File: src/rtl/irq_ctrl.sv
// irq_ctrl: interrupt entry/exit controller ahead of the banked register file.
// Latches interrupt request edges as pending bits. At an instruction boundary
// with interrupts enabled, it saves the user PC to sR1 and switches to the
// system bank. A qualified reti switches back to the user bank.
//
// Build option: define IRQ_SYNC_EN to put a two-flop synchronizer on each irq
// line, for sources outside the clk domain.
//
// State table:
//   IDLE  | user bank; waiting for pending && IE && instr_done
//   SAVE  | sr1_wr holds the saved PC, stall asserted
//   ENTER | last stall cycle; next edge switches bank and acknowledges
//   SYS   | system bank; no nesting, waiting for reti && instr_done
module irq_ctrl #(
  parameter int NIRQ   = 4,
  parameter int IE_BIT = 0
) (
  input  logic            clk,
  input  logic            reset,
  input  logic [NIRQ-1:0] irq,
  input  logic [15:0]     cr_rd,
  input  logic [15:0]     pc,
  input  logic            instr_done,
  input  logic            reti,
  output logic            bank,
  output logic [15:0]     sr1_wr,
  output logic            stall,
  output logic [NIRQ-1:0] irq_ack,
  output logic [2:0]      irq_cause
);

  typedef enum logic [1:0] {IDLE, SAVE, ENTER, SYS} stateType;

  stateType        state, stateNxt;
  logic [NIRQ-1:0] irqIn, irqPrev, rise, pending, clrMask, causeOneHot;
  logic [2:0]      winner;
  logic            entryReq;
  logic            bankNxt, stallNxt;
  logic [15:0]     sr1Nxt;
  logic [NIRQ-1:0] ackNxt;
  logic [2:0]      causeNxt;
  logic            unusedCr;

  // Only the IE bit of the control register matters here.
  assign unusedCr = ^cr_rd;

`ifdef IRQ_SYNC_EN
  logic [NIRQ-1:0] syncA, syncB;

  // Two-flop synchronizer per request line.
  always_ff @(posedge clk or negedge reset) begin
    if (!reset) begin
      syncA <= '0;
      syncB <= '0;
    end else begin
      syncA <= irq;
      syncB <= syncA;
    end
  end

  assign irqIn = syncB;
`else
  assign irqIn = irq;
`endif

  assign rise = irqIn & ~irqPrev;

  // Lowest pending index wins; also decode the current cause as one-hot.
  always_comb begin
    winner      = '0;
    causeOneHot = '0;
    for (int i = NIRQ - 1; i >= 0; i--) begin
      if (pending[i]) winner = 3'(i);
    end
    for (int i = 0; i < NIRQ; i++) begin
      causeOneHot[i] = (irq_cause == 3'(i));
    end
  end

  assign clrMask  = (state == ENTER) ? causeOneHot : '0;
  assign entryReq = (|pending) && cr_rd[IE_BIT] && instr_done;

  // Edge detector and sticky pending bits; a new edge beats its own clear.
  always_ff @(posedge clk or negedge reset) begin
    if (!reset) begin
      irqPrev <= '0;
      pending <= '0;
    end else begin
      irqPrev <= irqIn;
      pending <= (pending & ~clrMask) | rise;
    end
  end

  // State register.
  always_ff @(posedge clk or negedge reset) begin
    if (!reset) state <= IDLE;
    else        state <= stateNxt;
  end

  // Next-state logic.
  always_comb begin
    stateNxt = state;
    case (state)
      IDLE:    if (entryReq) stateNxt = SAVE;
      SAVE:    stateNxt = ENTER;
      ENTER:   stateNxt = SYS;
      SYS:     if (reti && instr_done) stateNxt = IDLE;
      default: stateNxt = IDLE;
    endcase
  end

  // Next values of the registered outputs.
  always_comb begin
    bankNxt  = bank;
    sr1Nxt   = sr1_wr;
    stallNxt = stall;
    ackNxt   = '0;
    causeNxt = irq_cause;
    case (state)
      IDLE: begin
        if (entryReq) begin
          sr1Nxt   = pc;
          causeNxt = winner;
          stallNxt = 1'b1;
        end
      end
      ENTER: begin
        sr1Nxt   = '0;
        bankNxt  = 1'b1;
        ackNxt   = causeOneHot;
        stallNxt = 1'b0;
      end
      SYS: begin
        if (reti && instr_done) bankNxt = 1'b0;
      end
      default: ;
    endcase
  end

  // Output registers.
  always_ff @(posedge clk or negedge reset) begin
    if (!reset) begin
      bank      <= 1'b0;
      sr1_wr    <= '0;
      stall     <= 1'b0;
      irq_ack   <= '0;
      irq_cause <= '0;
    end else begin
      bank      <= bankNxt;
      sr1_wr    <= sr1Nxt;
      stall     <= stallNxt;
      irq_ack   <= ackNxt;
      irq_cause <= causeNxt;
    end
  end

endmodule
File: config.mk
export PLATFORM = ihp-sg13g2
export DESIGN_NAME = irq_ctrl
export DESIGN_NICKNAME = d
export VERILOG_FILES = /design/src/rtl/irq_ctrl.sv
export SDC_FILE = /design/constraint.sdc
export NUM_CORES = 1
export LEC_CHECK = 0
export BUFFER_PORTS_ARGS = -buffer_cell sg13g2_buf_4
export CAP_MARGIN = 30
export CORE_MARGIN = 24
export CORE_UTILIZATION = 32
export CTS_BUF_LIST = sg13g2_buf_8
export CTS_CLUSTER_DIAMETER = 120
export CTS_CLUSTER_SIZE = 4
export DETAILED_ROUTE_END_ITERATION = 8
export GPL_TIMING_DRIVEN = 0
export HOLD_SLACK_MARGIN = 0.08
export PLACE_DENSITY = 0.51
export RECOVER_POWER = 50
export SLEW_MARGIN = 0
export SYNTH_ARGS = -nofsm -noshare
export SYNTH_HDL_FRONTEND = slang
export SYNTH_SLANG_ARGS = --single-unit
File: constraint.sdc
create_clock -name clk -period 1 [get_ports clk]
set_input_delay 0.25 -clock clk [delete_from_list [all_inputs] [get_ports clk]]
set_output_delay 0.25 -clock clk [all_outputs]
set_load 0.1 [all_outputs]
Word level (Yosys, flattened, before mapping)
Index checks and enable logic that the tools add are counted.
{ "totals": {"register_bits": 35, "latchBits": 0, "ramBits": 0, "rom_bits": 0, "inputBits": 40, "out_inout_bits": 25, "word_cells": 47, "memories": 0} }
{ "classes": {"addsub": 0, "multipliers": 0, "n_div": 0, "n_lt_le_gt_ge": 0, "eq_ne": 8, "shifts": 0, "muxes": 14, "n_bitwise": 5, "n_reduce_logical": 12} }
{ "ops": {"columns": ["cell", "n"], "rows": [
  ["$pmux W16 S2", 1],
  ["$mux W16", 1],
  ["$mux W2", 6],
  ["$and A4 B4 Y4", 2],
  ["$not A4 Y4", 2],
  ["$pmux W2 S4", 1],
  ["$reduce_and A2 Y1", 4],
  ["$eq A3 B2 Y1 const B", 2],
  ["$eq A2 B2 Y1 const B", 2],
  ["$mux W4", 1],
  ["$ne A2 B2 Y1 const B", 2],
  ["$or A4 B4 Y4", 1],
  ["$pmux W1 S2", 2],
  ["$reduce_bool A2 Y1", 2],
  ["$reduce_or A4 Y1", 1],
  ["$eq A3 B1 Y1 const B", 1],
  ["$logic_and A1 B1 Y1", 3],
  ["$logic_not A3 Y1", 1],
  ["$eq A2 B1 Y1 const B", 1],
  ["$logic_not A2 Y1", 1],
  ["$mux W1", 2]
]} }

Depth between registers and ports, before layout
Gate-level depths: netlist of run 1.
{ "logic_depth": {"depth_word": 5, "depth_mapped": 5} }

Least setup slack after synthesis of run 1
No wires, ideal clock.
{ "synth_path": {"kind": "flip-flop to flip-flop", "from": "register irq_cause[1]", "to": "register pending[2]", "setup_time_ns": 0.124, "arrival_time_ns": 0.879, "setup_slack_ns": -0.004, "stages_incl_launch_ff": 4, "period_less_slack_ns": 1.004, "path_cell_list": "dfrbpq_1 > nand3b_1 > o21ai_1 > o21ai_1"} }
{ "synth_via": {"elab_chain_cells": 5} }
{ "synth_rtl": {"columns": ["element", "line_no", "source"], "rows": [
  ["from (decl)", "29", "output logic [2:0] irq_cause"],
  ["from (signal assigned)", "153", "irq_cause <= causeNxt;"],
  ["$eq A3 B2 Y1", "76", "causeOneHot[i] = (irq_cause == 3'(i));"],
  ["$mux W4", "80", "assign clrMask = (state == ENTER) ? causeOneHot : '0;"],
  ["$not A4 Y4", "90", "pending <= (pending & ~clrMask) | rise;"],
  ["$and A4 B4 Y4", "90", null],
  ["$or A4 B4 Y4", "90", null],
  ["to (signal assigned)", "90", null],
  ["to (decl)", "35", "logic [NIRQ-1:0] irqIn, irqPrev, rise, pending, clrMask, causeOneHot;"]
]} }
No other way between the ends.
A chain may end at the register's enable or synchronous reset.

Final worst setup path of run 1
{ "layout_path": {"from": "register state[0]", "to": "register sr1_wr[8]"} }
{ "layout_via": {"elab_chain_cells": 3, "word_cells_on_any_way": 6, "classes_between": "eq/ne: 2; mux: 1; reduce/logical: 3"} }
{ "layout_rtl": {"columns": ["element", "line_no", "source"], "rows": [
  ["from (decl)", "34", "stateType state, stateNxt;"],
  ["from (signal assigned)", "97", "else state <= stateNxt;"],
  ["$eq A2 B2 Y1 or $logic_not A2 Y1 (tied branches)", "119", "case (state)"],
  ["$reduce_bool A2 Y1 (no line) or $ne A2 B2 Y1 (tied branches)", null, null],
  ["$reduce_and A2 Y1 (no line)", null, null],
  ["to (signal assigned)", "150", "sr1_wr <= sr1Nxt;"],
  ["to (decl)", "26", "output logic [15:0] sr1_wr,"]
]} }
Parallel ways exist; a longest one is shown, timed or not.

==> out/qor.yml, run 1 <==
outcome: "finished, final reports clean"
die_w_um: 145
setup_slack_ns: 0.0415
syn_to_final_growth_pct: 41.3
n_tap_cell: 0
period_needed_ns: 0.959
initial_core_util: 0.331
p_leak_nw: 333
cts_max_level: 3
clkLatencyLatePin_ns: 0.17
ys_types: 19
drv_cap: 0
hold_slack_ns: 0.254
dp.cells: 254
grt_pass1_vias: 1649
antenna_left: 0
routed_wl_um: 6940
drv_fanout: 0
design_area_sq_um: 4290
via_count: 1519
drt_first_pass_iters: 4
cp_cell_sequence: "nand3b_1 > buf_2 > buf_8 > buf_8 > buf_8 > or4_1 > nand3_1"
fp.coreArea_sq_um: 9160
wl_metal2_um: 3480
grt_use_metal2: 0.112
overflow: 0
dominantRegCellSynth: "dfrbpq_1"
finish.utilization: 0.468
cp-end-kind: "flip-flop"
slew_headroom: 0.900
slowest_stage: "dfrbpq_2"
cts_buffers: 9
critPathMaxStageDelay_ns: 0.18
multi_input_area_sq_um: 1140
skew_ns: 0.00268
use_metal3: 0.0791
register_area_sq_um: 1670
ys_warn_count: 1
place_congestion: 0.512
syn_area_sq_um: 3030
drtIter0Drc: 52
cts.sinks: 34
maxSlewViolCount: 0
dieArea_sq_um: 21100
nFillCells: 558
worstPathArrival_ns: 1.01
startpoint_type: "flip-flop"
place_area_sq_um: 3870
grt_pass1_wl_um: 10800
hold_path.class: "reg2reg"
fin_crit_sh: 0.959
cts_buffer_depth: 2
io_buffers: 48
stdcell_count: 278
top_usage_layer: "Metal2"
io_pins: 65
wl_metal3_um: 3340
crit_fanout: 8
p_per_area_nw_per_um2: 1540
finalPower_mw: 6.59
syn_nets: 227
worstPathRequired_ns: 1.05
wl_per_cell_um: 25.0
route.detailed.drc: 0
antenna_cells: 0
viasPerCell: 5.46
path_clk_slew_ns: 0.03
worstSetupPathType: "reg2reg"
rows: 25
worst_pin_slew_ns: 0.250
wl_metal4_um: 116
clk_root_buffer_cell: "buf_8"
drive_gt1_frac: 0.281
grt_max_degree: 9
cts_tree: "built"
tns_ns: 0
ir_drop_uv: 9620
cp_common_cell: "buf_8"
gr-usage-all-layers: 0.0469
hpwl_um: 5460
antenna_found_initial: 0
postSynthCellCount: 187
ys_ff_latch: 34
finalSetupViolations: 0
synth_area_per_cell_sq_um: 16.2
yosysSeqAreaShare: 0.549
die_height_um: 145
fmax_mhz: 1040
preCtsSetupSlack_ns: -0.286
gr-usage-metal4: 0
final_nets: 314
final-hold-violation-count: 0
==> layer usage <==
layer / vias up / share of wire
Metal5: - / 0
Metal4: 0 / 0.017
Metal3: 16 / 0.48
Metal2: 677 / 0.50
Metal1: 826 / -
==> critical path: cells and delay by family, from the launching register on <==
kind,cells,cell delay (ns)
buf+inv,4,0.34
simple gates,3,0.32
flops,1,0.18
==> flip-flops by register name (all words and copies together), names as in the netlist <==
register   flops
irq_cause      2
stall          1
pending        4
bank           1
state          2
irqPrev        4
sr1_wr        16
irq_ack        4
==> final timing paths <==
check	from	endpoint	slack [ns]	cells after the start
worst max-delay path	state[0]	sr1_wr[8]	0.04	7
worst min-delay path	irqPrev[3]	pending[3]	0.25	1
worst max register to register	state[0]	sr1_wr[8]	0.04	7
worst min register to register	irqPrev[3]	pending[3]	0.25	1
max in group asynchronous	reset	irqPrev[3]	0.15	4
min in group asynchronous	reset	stall	0.54	3
==> Yosys cell counts (2+ instances only) <==
master    instances  share of area
nor2b_1          17          0.051
o21ai_1          24          0.072
a21o_1            3          0.013
a22oi_1           2         0.0072
nor3_1            2         0.0060
nor2_1            5          0.012
dfrbpq_1         34           0.55
or4_1            16          0.077
buf_2             3         0.0090
nand3_1          18          0.054
nand3b_1          2         0.0084
nand2_1          18          0.043
inv_1            23          0.041
or3_1             2         0.0084
nand2b_1          3         0.0090
buf_1            12          0.029
==> power breakdown <==
group | total [mW] | switching, mW | internal (mW)
clock | 1.07 | 0.393 | 0.677
sequential | 2.74 | 0.216 | 2.52
combinational | 2.78 | 1.93 | 0.858
total | 6.59 | 2.53 | 4.06
==> cell families after synthesis <==
group,after synthesis,share of synthesized area
flops,34,0.549
simple gates,85,0.278
other cells,1,0.00239
compound gates,29,0.0915
buf+inv,38,0.0789
==> timing repair <==
item                                    CTS  global route
endpoints found under the setup margin   25            30
hold buffers                              0             0
gates resized for setup                  21            16
pin swaps                                 2            12
gates cloned                              0             0
setup buffers                             5             6
==> layout make-up <==
class	count	share of cell area
Timing Repair Buffer	76	0.224
Buffer	15	0.0334
Inverter	23	0.0292
Multi-Input combinational cell	114	0.265
Tie cell	1	0.00169
Sequential cell	34	0.390
Clock buffer	9	0.0495
Clock inverter	6	0.00762
==> cell usage in the layout, fill, tap and decap left out <==
cell type | synthesis | routed
buf_1 | 12 | 23
nor3_2 | 0 | 2
or3_1 | 2 | 2
nand3b_1 | 2 | 2
inv_1 | 23 | 29
buf_4 | 0 | 36
nand3_1 | 18 | 18
buf_2 | 3 | 21
or4_1 | 16 | 16
o21ai_1 | 24 | 24
dfrbpq_2 | 0 | 2
a22oi_1 | 2 | 2
tielo | 1 | 1
dfrbpq_1 | 34 | 32
dlygate4sd2_1 | 0 | 4
nor4_2 | 1 | 1
nor2_1 | 5 | 5
a21o_1 | 3 | 3
nand2_1 | 18 | 18
buf_8 | 0 | 16
nor2b_1 | 17 | 17
nand2b_1 | 3 | 3
and2_1 | 1 | 1
No activity file was read; power rests on OpenSTA's default activity.
==> inputs of run 2 (changes only) <==
==> constraint.sdc (replaced) <==
create_clock -name clk -period 1.25 [get_ports clk]
set_input_delay 0.3125 -clock clk [delete_from_list [all_inputs] [get_ports clk]]
set_output_delay 0.3125 -clock clk [all_outputs]
set_load 0.1 [all_outputs]
==> run 2 against run 1 <==
Net effect: die area stayed put; flip-flop and latch count stayed put; routed wire length is 1.3% higher; hold slack hardly changed; highest routed layer unchanged; critical path depth is 1 higher; critical endpoint is now sr1_wr[2].
==> out/qor.yml, run 2 (same netlist as run 1, synthesis figures left out) <==
p_leak_nw: 340
hold_path_end: "pending[3]"
r2r-end: "sr1_wr[2]"
antenna_cells: 0
worstPathArrival_ns: 1.20
fp.coreArea_sq_um: 9160
route.detailed.drc: 0
maxSlewViolCount: 0
drt_first_pass_iters: 4
drv_cap: 0
p_per_area_nw_per_um2: 1280
gr-usage-all-layers: 0.0470
clk_root_buffer_cell: "buf_8"
regMostFlops: "sr1_wr"
wl_metal2_um: 3540
use_metal3: 0.0820
via_count: 1510
slew_headroom: 0.831
hold_path_depth: 1
die_height_um: 145
grt_use_metal2: 0.109
rr_worst_depth: 7
design_area_sq_um: 4050
syn_to_final_growth_pct: 33.5
drive_gt1_frac: 0.182
finalSetupViolations: 0
hpwl_um: 5530
largest_reg_flops: 16
grt_pass1_vias: 1615
cts_tree: "built"
cts.sinks: 34
top_usage_layer: "Metal2"
place_congestion: 0.509
clkLatencyLatePin_ns: 0.17
ir_drop_uv: 12400
cts_buffer_depth: 2
gr-usage-metal4: 0
drv_fanout: 0
worst_pin_slew_ns: 0.425
rrSetupSlack_ns: 0.10
die_w_um: 145
grt_pass1_wl_um: 10700
cts_max_level: 3
grt_max_degree: 9
final_cell_mix: "39 x buf_1, 35 x buf_4, 34 x dfrbpq_1"
fin_crit_sh: 0.924
dieArea_sq_um: 21100
io_buffers: 48
overflow: 0
fmax_mhz: 865
min-delay-start: "irqPrev[3]"
io_pins: 65
path_clk_slew_ns: 0.03
ctsHoldBuffers: 0
final_common_cell: "buf_1"
rows: 25
cp-end-kind: "flip-flop"
wl_metal3_um: 3430
period_needed_ns: 1.16
antenna_left: 0
final_nets: 305
worstPathRequired_ns: 1.29
r2r_start: "state[0]"
skew_ns: 0.00357
viasPerCell: 5.61
place_area_sq_um: 3860
initial_core_util: 0.331
wl_metal4_um: 55
cts_buffers: 9
tns_ns: 0
drtIter0Drc: 100
grt_setup_unrepaired: "false"
routed_wl_um: 7030
worstSetupPathType: "in2reg"
crit_fanout: 8
hold_path.class: "reg2reg"
n_tap_cell: 0
startpoint_type: "input port"
antenna_found_initial: 0
final-hold-violation-count: 0
wl_per_cell_um: 26.1
outcome: "finished, final reports clean"
## run 2: changes by cell type in the layout (fill, tap and decap cells not counted), sizes merged
cell  before  now
buf       96   87
## run 2: per-stage QoR
step                power, mW  setup WS [ns]  hold WS [ns]  instances   util
finish                   5.17         0.0944         0.254        269  0.442
global route             5.41         0.0101         0.261        269  0.442
CTS                      5.28        0.00385         0.223        268  0.448
detailed placement       4.40        -0.0893         0.247        253  0.421
global placement         4.34         0.0490         0.247        235  0.407
floorplan                3.72          0.246         0.244        187      -
## run 2: worst max path at each step
stage,slack (ns),to,cells past startpoint,start
2_1_floorplan,0.25,pending[2],3,irq_cause[1]
3_3_place_gp,0.05,sr1_wr[12],6,instr_done
3_5_place_dp,-0.09,sr1_wr[10],8,instr_done
4_1_cts,0.004,sr1_wr[14],5,pending[3]
5_1_grt,0.01,sr1_wr[4],7,state[0]
6_report,0.09,sr1_wr[2],8,instr_done
## run 2: power breakdown
group          switching [mW]  internal, mW  total, mW
clock network           0.328         0.542      0.871
registers               0.175          2.01       2.18
logic                    1.52         0.595       2.11
total                    2.02          3.15       5.17
## run 2: final cells by class
cell class                      count  area, sq um
Multi-Input combinational cell    114         1120
Inverter                           23          125
Tie cell                            1         7.26
Sequential cell                    34         1670
Buffer                             15          114
Clock buffer                        9          212
Clock inverter                      6         32.7
Fill cell                         584         5110
Timing Repair Buffer               67          771
## run 2: worst max-delay path, stage by stage
cell	delay [ns]
buf_4	0.07
nand3b_1	0.07
buf_1	0.09
buf_1	0.14
buf_2	0.12
buf_1	0.17
o21ai_1	0.13
nand3_1	0.09
## run 2: per-layer routing
layer	part of all wire	vias up
Metal1	-	808
Metal2	0.50	687
Metal3	0.49	15
Metal4	0.0078	0
Metal5	0	-
## run 2: what timing repair did
| action | 4_1_cts | 5_1_grt |
|---|---|---|
| endpoints found under the setup margin | 0 | 13 |
| setup buffers | 0 | 1 |
| gates resized for setup | 0 | 1 |
==> inputs of run 3 (changes only) <==
--- a/config.mk
+++ b/config.mk
@@ -5,17 +5,17 @@
 export SDC_FILE = /design/constraint.sdc
 export NUM_CORES = 1
 export LEC_CHECK = 0
-export BUFFER_PORTS_ARGS = -buffer_cell sg13g2_buf_4
 export CAP_MARGIN = 30
 export CORE_MARGIN = 24
-export CORE_UTILIZATION = 32
+export CORE_UTILIZATION = 44
 export CTS_BUF_LIST = sg13g2_buf_8
 export CTS_CLUSTER_DIAMETER = 120
 export CTS_CLUSTER_SIZE = 4
 export DETAILED_ROUTE_END_ITERATION = 8
+export DONT_BUFFER_PORTS = 1
 export GPL_TIMING_DRIVEN = 0
 export HOLD_SLACK_MARGIN = 0.08
-export PLACE_DENSITY = 0.51
+export PLACE_DENSITY = 0.57
 export RECOVER_POWER = 50
 export SLEW_MARGIN = 0
 export SYNTH_ARGS = -nofsm -noshare
==> run 3 against run 2 <==
Net effect: sequential power up 49%; global-route usage up 0.72 points; design area down 16%; flip-flop and latch count unchanged; critical path type is now reg2reg.
==> out/qor.yml, run 3 (same netlist as run 1, synthesis figures left out) <==
dieArea_sq_um: 17200
io_pins: 65
cts_max_level: 3
cp_cell_sequence: "nand3b_1 > buf_1 > buf_1 > buf_1 > buf_2 > o21ai_1 > nand3_1"
cts.sinks: 34
hold_path_depth: 0
hpwl_um: 4980
initial_core_util: 0.463
p_leak_nw: 215
cp-end-kind: "flip-flop"
final_nets: 252
antenna_left: 0
hold_slack_ns: 0.174
ctsHoldBuffers: 0
wl_per_cell_um: 29.9
grt_pass1_vias: 1386
finalSetupViolations: 0
grt_max_degree: 35
overflow: 0
route.detailed.drc: 0
place_congestion: 0.523
skew_ns: 0.00302
cts_buffers: 9
drtIter0Drc: 77
tns_ns: 0
routed_wl_um: 6460
finalPower_mw: 4.85
worst_pin_slew_ns: 0.511
hold_path.class: "in2reg"
final_cell_mix: "33 x dfrbpq_1, 29 x inv_1, 24 x o21ai_1"
period_needed_ns: 1.12
place_area_sq_um: 3130
clkLatencyLatePin_ns: 0.17
die_height_um: 131
gr-usage-all-layers: 0.0542
rr_worst_depth: 7
worstPathArrival_ns: 1.16
p_per_area_nw_per_um2: 1430
drv_cap: 0
n_tap_cell: 0
dp.cells: 200
startpoint_type: "flip-flop"
stdcell_count: 216
fin_crit_sh: 0.897
crit_cells: 7
cts_tree: "built"
via_count: 1354
clk_root_buffer_cell: "buf_8"
crit_fanout: 8
worstSetupPathType: "reg2reg"
slew_headroom: 0.796
cts_buffer_depth: 2
finish.utilization: 0.517
viasPerCell: 6.27
outcome: "finished, final reports clean"
io_buffers: 0
antenna_cells: 0
path_delay_family: "buffers and inverters"
final_common_cell: "dfrbpq_1"
drv_fanout: 0
design_area_sq_um: 3390
die_w_um: 131
rows: 21
ir_drop_uv: 7130
nFillCells: 375
grt_setup_unrepaired: "false"
final-hold-violation-count: 0
fmax_mhz: 892
maxSlewViolCount: 0
antenna_found_initial: 0
critPathBufInv: 4
syn_to_final_growth_pct: 11.7
path_clk_slew_ns: 0.03
grt_pass1_wl_um: 10100
drive_gt1_frac: 0.0787
slowest_stage: "dfrbpq_1"
worstPathRequired_ns: 1.29
regMostFlops: "sr1_wr"
preCtsSetupSlack_ns: -0.00356
setup_slack_ns: 0.129
cp_common_cell: "buf_1"
drt_first_pass_iters: 4
largest_reg_flops: 16
fp.coreArea_sq_um: 6550
critPathMaxStageDelay_ns: 0.19
[run 3: repair_timing]
| action | CTS | global route |
|---|---|---|
| gates resized for setup | 0 | 4 |
| endpoints found under the setup margin | 0 | 8 |
| setup buffers | 0 | 1 |
| endpoints found under the hold margin | 0 | 0 |
[run 3: routing by layer]
metal   routed length [um]  vias to the layer above  share of wire  global-route usage
Metal1                   -                      702              -                   -
Metal2                3310                      628           0.51               0.130
Metal3                3070                       24           0.48              0.0914
Metal4                  80                        0          0.012                   0
Metal5                   0                        -              0                   0
[run 3: where the power goes]
group	switching, mW	internal (mW)
sequential	1.23	2.02
clock	0.316	0.542
combinational	0.401	0.340
total	1.95	2.90
[run 3: final timing paths]
kind,start,end,slack [ns]
setup / recovery,state[0],sr1_wr[14],0.13
hold / removal,irq[2],irqPrev[2],0.17
setup reg to reg,state[0],sr1_wr[14],0.13
hold reg to reg,irqPrev[2],pending[2],0.25
max in group asynchronous,reset,state[1],0.98
min in group asynchronous,reset,sr1_wr[11],0.24
[run 3: area by class of cell]
cell class,instances,area [sq um],share of cell area
Clock inverter,6,32.7,0.00964
Clock buffer,9,212,0.0627
Tie cell,1,7.26,0.00214
Timing Repair Buffer,14,107,0.0316
Sequential cell,34,1670,0.492
Multi-Input combinational cell,114,1120,0.331
Inverter,23,125,0.0370
Buffer,15,114,0.0337
[run 3: worst register-to-register path, delay by kind of cell (launching register included)]
kind	cells	stage delay (ns)
flip-flops	1	0.19
buffers and inverters	4	0.48
AND/OR/NAND/NOR	2	0.20
AO/OA/AOI/OAI	1	0.13
